File: config.mk
export PLATFORM = asap7
export DESIGN_NAME = meta_deframer
export DESIGN_NICKNAME = d
export VERILOG_FILES = /design/src/rtl/meta_deframer.sv
export SDC_FILE = /design/constraint.sdc
export NUM_CORES = 2
export LEC_CHECK = 0
export BUFFER_PORTS_ARGS = -buffer_cell BUFx2_ASAP7_75t_R
export CAP_MARGIN = 0
export CORE_MARGIN = 1.5
export CORE_UTILIZATION = 23
export CORNER = BC
export CTS_BUF_LIST = BUFx16f_ASAP7_75t_R
export DETAILED_ROUTE_END_ITERATION = 8
export PLACE_DENSITY_LB_ADDON = 0.08
export SLEW_MARGIN = 15
export SYNTH_ARGS = -nofsm -noshare
export SYNTH_HDL_FRONTEND = slang
export SYNTH_SLANG_ARGS = --single-unit
File: constraint.sdc
# times in ps, capacitances in fF
create_clock -name clk -period 310 [get_ports clk]
set_input_delay 15.5 -clock clk [delete_from_list [all_inputs] [get_ports clk]]
set_output_delay 15.5 -clock clk [all_outputs]
set_load 0.5 [all_outputs]
File: src/rtl/meta_deframer.sv
// AXI-Stream deframer: splits a leading metadata beat (tuser=1) from the payload beats
// of each packet, and drops or counts malformed framing.
module meta_deframer #(
  parameter int DATA_WIDTH = 512,
  parameter int META_WIDTH = 356
) (
  input  logic                  clk,
  input  logic                  rst,
  input  logic                  s_tvalid,
  output logic                  s_tready,
  input  logic [DATA_WIDTH-1:0] s_tdata,
  input  logic                  s_tlast,
  input  logic                  s_tuser,
  output logic                  meta_valid,
  input  logic                  meta_ready,
  output logic [META_WIDTH-1:0] meta_data,
  output logic                  m_tvalid,
  input  logic                  m_tready,
  output logic [DATA_WIDTH-1:0] m_tdata,
  output logic                  m_tlast,
  output logic [31:0]           pkt_count,
  output logic [15:0]           err_count
);

  localparam logic [1:0] WAIT_META = 2'd0;
  localparam logic [1:0] PASS_DATA = 2'd1;
  localparam logic [1:0] DROP      = 2'd2;

  logic [1:0]            state_reg, state_next;
  logic                  meta_valid_reg;
  logic [META_WIDTH-1:0] meta_data_reg;
  logic                  m_tvalid_reg;
  logic [DATA_WIDTH-1:0] m_tdata_reg;
  logic                  m_tlast_reg;
  logic [31:0]           pkt_count_reg;
  logic [15:0]           err_count_reg;

  logic accept;
  logic meta_load;
  logic pay_load;
  logic err_event;
  logic pkt_event;

  always_comb begin
    s_tready = 1'b0;
    if (!rst) begin
      case (state_reg)
        WAIT_META: s_tready = !meta_valid_reg;
        PASS_DATA: s_tready = !m_tvalid_reg || m_tready;
        DROP:      s_tready = 1'b1;
        default:   s_tready = 1'b0;
      endcase
    end
  end

  assign accept    = s_tvalid && s_tready;
  assign meta_load = accept && (state_reg == WAIT_META) && s_tuser && !s_tlast;
  assign pay_load  = accept && (state_reg == PASS_DATA) && !s_tuser;
  assign pkt_event = pay_load && s_tlast;
  // Anything but a proper meta beat in WAIT_META, or a stray meta beat mid-payload.
  assign err_event = accept && (((state_reg == WAIT_META) && !(s_tuser && !s_tlast)) ||
                                ((state_reg == PASS_DATA) && s_tuser));

  always_comb begin
    state_next = state_reg;
    if (accept) begin
      case (state_reg)
        WAIT_META: begin
          if (s_tuser && !s_tlast)
            state_next = PASS_DATA;
          else if (!s_tuser && !s_tlast)
            state_next = DROP;
        end
        PASS_DATA: if (!s_tuser && s_tlast) state_next = WAIT_META;
        DROP:      if (s_tlast) state_next = WAIT_META;
        default:   state_next = WAIT_META;
      endcase
    end
  end

  always_ff @(posedge clk) begin
    if (rst) begin
      state_reg <= WAIT_META;
    end else begin
      state_reg <= state_next;
    end
  end

  // Metadata holding register; a new load can only happen once it is empty.
  always_ff @(posedge clk) begin
    if (rst) begin
      meta_valid_reg <= 1'b0;
      meta_data_reg  <= '0;
    end else if (meta_load) begin
      meta_valid_reg <= 1'b1;
      meta_data_reg  <= s_tdata[META_WIDTH-1:0];
    end else if (meta_valid_reg && meta_ready) begin
      meta_valid_reg <= 1'b0;
    end
  end

  always_ff @(posedge clk) begin
    if (rst) begin
      m_tvalid_reg <= 1'b0;
      m_tdata_reg  <= '0;
      m_tlast_reg  <= 1'b0;
    end else if (pay_load) begin
      m_tvalid_reg <= 1'b1;
      m_tdata_reg  <= s_tdata;
      m_tlast_reg  <= s_tlast;
    end else if (m_tvalid_reg && m_tready) begin
      m_tvalid_reg <= 1'b0;
    end
  end

  always_ff @(posedge clk) begin
    if (rst) begin
      pkt_count_reg <= '0;
      err_count_reg <= '0;
    end else begin
      if (pkt_event)
        pkt_count_reg <= pkt_count_reg + 32'd1;
      if (err_event && (err_count_reg != 16'hFFFF))
        err_count_reg <= err_count_reg + 16'd1;
    end
  end

  assign meta_valid = meta_valid_reg;
  assign meta_data  = meta_data_reg;
  assign m_tvalid   = m_tvalid_reg;
  assign m_tdata    = m_tdata_reg;
  assign m_tlast    = m_tlast_reg;
  assign pkt_count  = pkt_count_reg;
  assign err_count  = err_count_reg;

endmodule

==> metrics.cfg <==
[status]
outcome=finished clean

[detailed_routing]
wirelength_um=25500
firstDrtPassIters=4
drcViolationCount=0
wire_per_inst_um=3.18
avgViaCountPerCell=6.75
vias=54300
first_iter_violations=983
antenna_left=0

[final_layout]
multi_input_area_sq_um=200
drive_gt1_share_pct=62.5
diodes=0
fin_util_pct=35.7
seq_area_sq_um=269
fill_cells=12000
largest_register_ffs=512
num-nets-final=8080
area_growth_pct=54.0

[die]
num_rows=177
die_h_um=51.2
core_sq_um=2300
io_pins=1439
die-width_um=51.2
initial_core_util_pct=23.2
die_area_sq_um=2620

[timing]
tightest_slew_ps=248
slew_viol_final=0
hold_viol=0
rsz0062_at_grt=yes
relSlewSlack_pct=22.4
setup-tns-final_ps=0
max_freq_mhz=3280
post-route-period-util_pct=98.2
fin_skew_ps=10.0
fin_ws_ps=5.52
fin_crit_ps=304
setup_violations=0

[placed_design]
routabilityCongestion=0.591
hpwlAfterDp_um=19000
io_buffers=1438
post-place-ws_ps=17.7

[setup_path]
rrSetupSlack_ps=13
worstSetupStartpointType=input pin
critPathMaxFanout=110
timing.rr.start=state_reg[1]$_SDFFE_PP0P_
r2r_cells=7
end_kind=flop
worstReg2RegEnd=meta_data[34]$_SDFFE_PP0P_
arrival_ps=371
worstSetupPathType=in -> reg
cp.required_ps=376

[power_and_ir_drop]
swShare_pct=25.3
p_switching_uw=2430
power.density_nw_per_um2=11700
ir_worst_vdd_mv=6.56
combPwrFrac_pct=14.7
p_leak_uw=0.559
clkPwrFrac_pct=36.3
power.share.sequential_pct=49.0
internal-power_uw=7170

[global_routing]
grt_max_degree=117
groute.usage.overall_pct=10.7
grt_pass1_vias=44300
grt_pass1_wl_um=32800
grt_overflow=0

[synthesis]
synth-xor-area-share_pct=0.661
yosys.area_share.adder_pct=0
ys_types=26
ys_seq_elements=921
yosysTopAreaCell=DFFHQNx1
synth_comb_area_leader=compound AO/OA/AOI/OAI gates
postSynthCellCount=4137
yosysWarnings=1
syn_avg_cell_area_sq_um=0.129
synth.area.top_cells=DFFHQNx1 50%, OA211x2 19%, NAND2x1 8.4%, INVx1 7.6%, OR3x1 6.4%
seq_area_frac_synth_pct=50.3
synthArstFlopShare_pct=0
synth_area_sq_um=534
synth_fp_nets=4656
synth-compound-area-share_pct=19.8
ys.flop_type=DFFHQNx1
yosys.area.top_type_share_pct=50.3
synth_simple_gate_area_share_pct=16.9

[min_path]
hold_class=in -> reg
hp-start=s_tdata[76]
min_to=m_tdata[76]$_SDFFE_PP0P_
hold_depth=5

[clock_network]
cts_buffer_depth=3
clkLatencyLatePin_ps=76
h-tree-depth=2
numClockSinks=921
clockRootBuffer=BUFx16f
clk_pin_slew_ps=13
cts_buffers=54
cts_tree=done

[job]
cap_violations=0

==> layer usage <==
metal	share of wire, %	routed length (um)	track usage, %	up-vias
M7	0	0	0	-
M6	0.020	5	0.0210	6
M5	6.5	1670	5.08	6
M4	12	3090	6.74	947
M3	43	11000	18.6	3450
M2	38	9780	22.8	29600
M1	-	-	-	20300
==> Yosys cell counts, types with 12 or more instances <==
cell	number
INVx1	923
DFFHQNx1	921
OR2x2	20
AND2x2	22
OR3x1	388
OA211x2	879
NOR2x1	12
NAND2x1	513
OR4x1	25
AND3x1	17
BUFx2	335
OAI21x1	14
XNOR2x2	22
==> worst max-delay path: stages <==
cell     delay [ps]
BUFx2            11
BUFx2            12
BUFx2            12
BUFx2            15
BUFx2            14
BUFx2            28
INVx6            16
BUFx6f           20
BUFx6f           31
OA211x2          79
BUFx2            16
==> worst max-delay path by stage <==
stage,startpoint,end,slack [ps],cells past startpoint
2_1_floorplan,err_count[1]$_SDFFE_PP0P_,err_count[14]$_SDFFE_PP0P_,66,6
3_3_place_gp,state_reg[1]$_SDFFE_PP0P_,m_tdata[491]$_SDFFE_PP0P_,14,8
3_5_place_dp,state_reg[1]$_SDFFE_PP0P_,meta_data[64]$_SDFFE_PP0P_,18,8
4_1_cts,state_reg[1]$_SDFFE_PP0P_,m_tdata[82]$_SDFFE_PP0P_,7,9
5_1_grt,state_reg[1]$_SDFFE_PP0P_,m_tdata[206]$_SDFFE_PP0P_,-2,9
6_report,rst,m_tdata[168]$_SDFFE_PP0P_,6,11
==> power groups by stage <==
stage          combinational (uW)  sequential (uW)  clock (uW)
2_1_floorplan                 450             4840           0
3_5_place_dp                  856             4850           0
3_3_place_gp                  858             4850           0
4_1_cts                      1150             4700        3540
5_1_grt                      1480             4700        3660
6_report                     1410             4700        3480
==> through the flow <==
step / area [sq um] / hold slack [ps] / total power [uW] / cells
global route: 822 / -0.576 / 9830 / 8041
finish: 822 / 6.57 / 9600 / 8041
floorplan: 534 / 21.7 / 5290 / 4137
CTS: 747 / -51.0 / 9390 / 7066
global placement: 641 / 37.9 / 5710 / 5793
detailed placement: 641 / 37.9 / 5710 / 5793
==> cell usage in the layout (no fill, tap or decap), drive strengths merged, types with 12 or more instances in the layout <==
master | netlist | routed
AND2 | 22 | 22
OAI21 | 14 | 14
OA211 | 879 | 879
OR3 | 390 | 391
NAND2 | 513 | 513
NOR2 | 12 | 12
INV | 925 | 959
OR4 | 26 | 26
OR5 | 12 | 12
AND3 | 17 | 17
XNOR2 | 22 | 22
DFFHQN | 921 | 921
BUF | 345 | 3769
OR2 | 20 | 20
==> cells by family after synthesis <==
group           count (synthesis)
buf+inv                      1270
simple gates                 1018
flops                         921
compound gates                906
xor+xnor                       22
==> what timing repair did <==
action                                  CTS  global route
endpoints found under the hold margin   884           858
setup buffers                             0             7
setup endpoints to repair                 0           141
gates resized for setup                   0            15
hold buffers                           1180           956
==> final cells by class <==
cell class,instances,share of cell area (%)
Clock buffer,57,2.22
Clock inverter,36,0.310
Inverter,925,4.94
Multi-Input combinational cell,1947,24.3
Sequential cell,921,32.7
Tap cell,443,1.57
Timing Repair Buffer,3712,34.0
(Power assumes the default switching activity.)
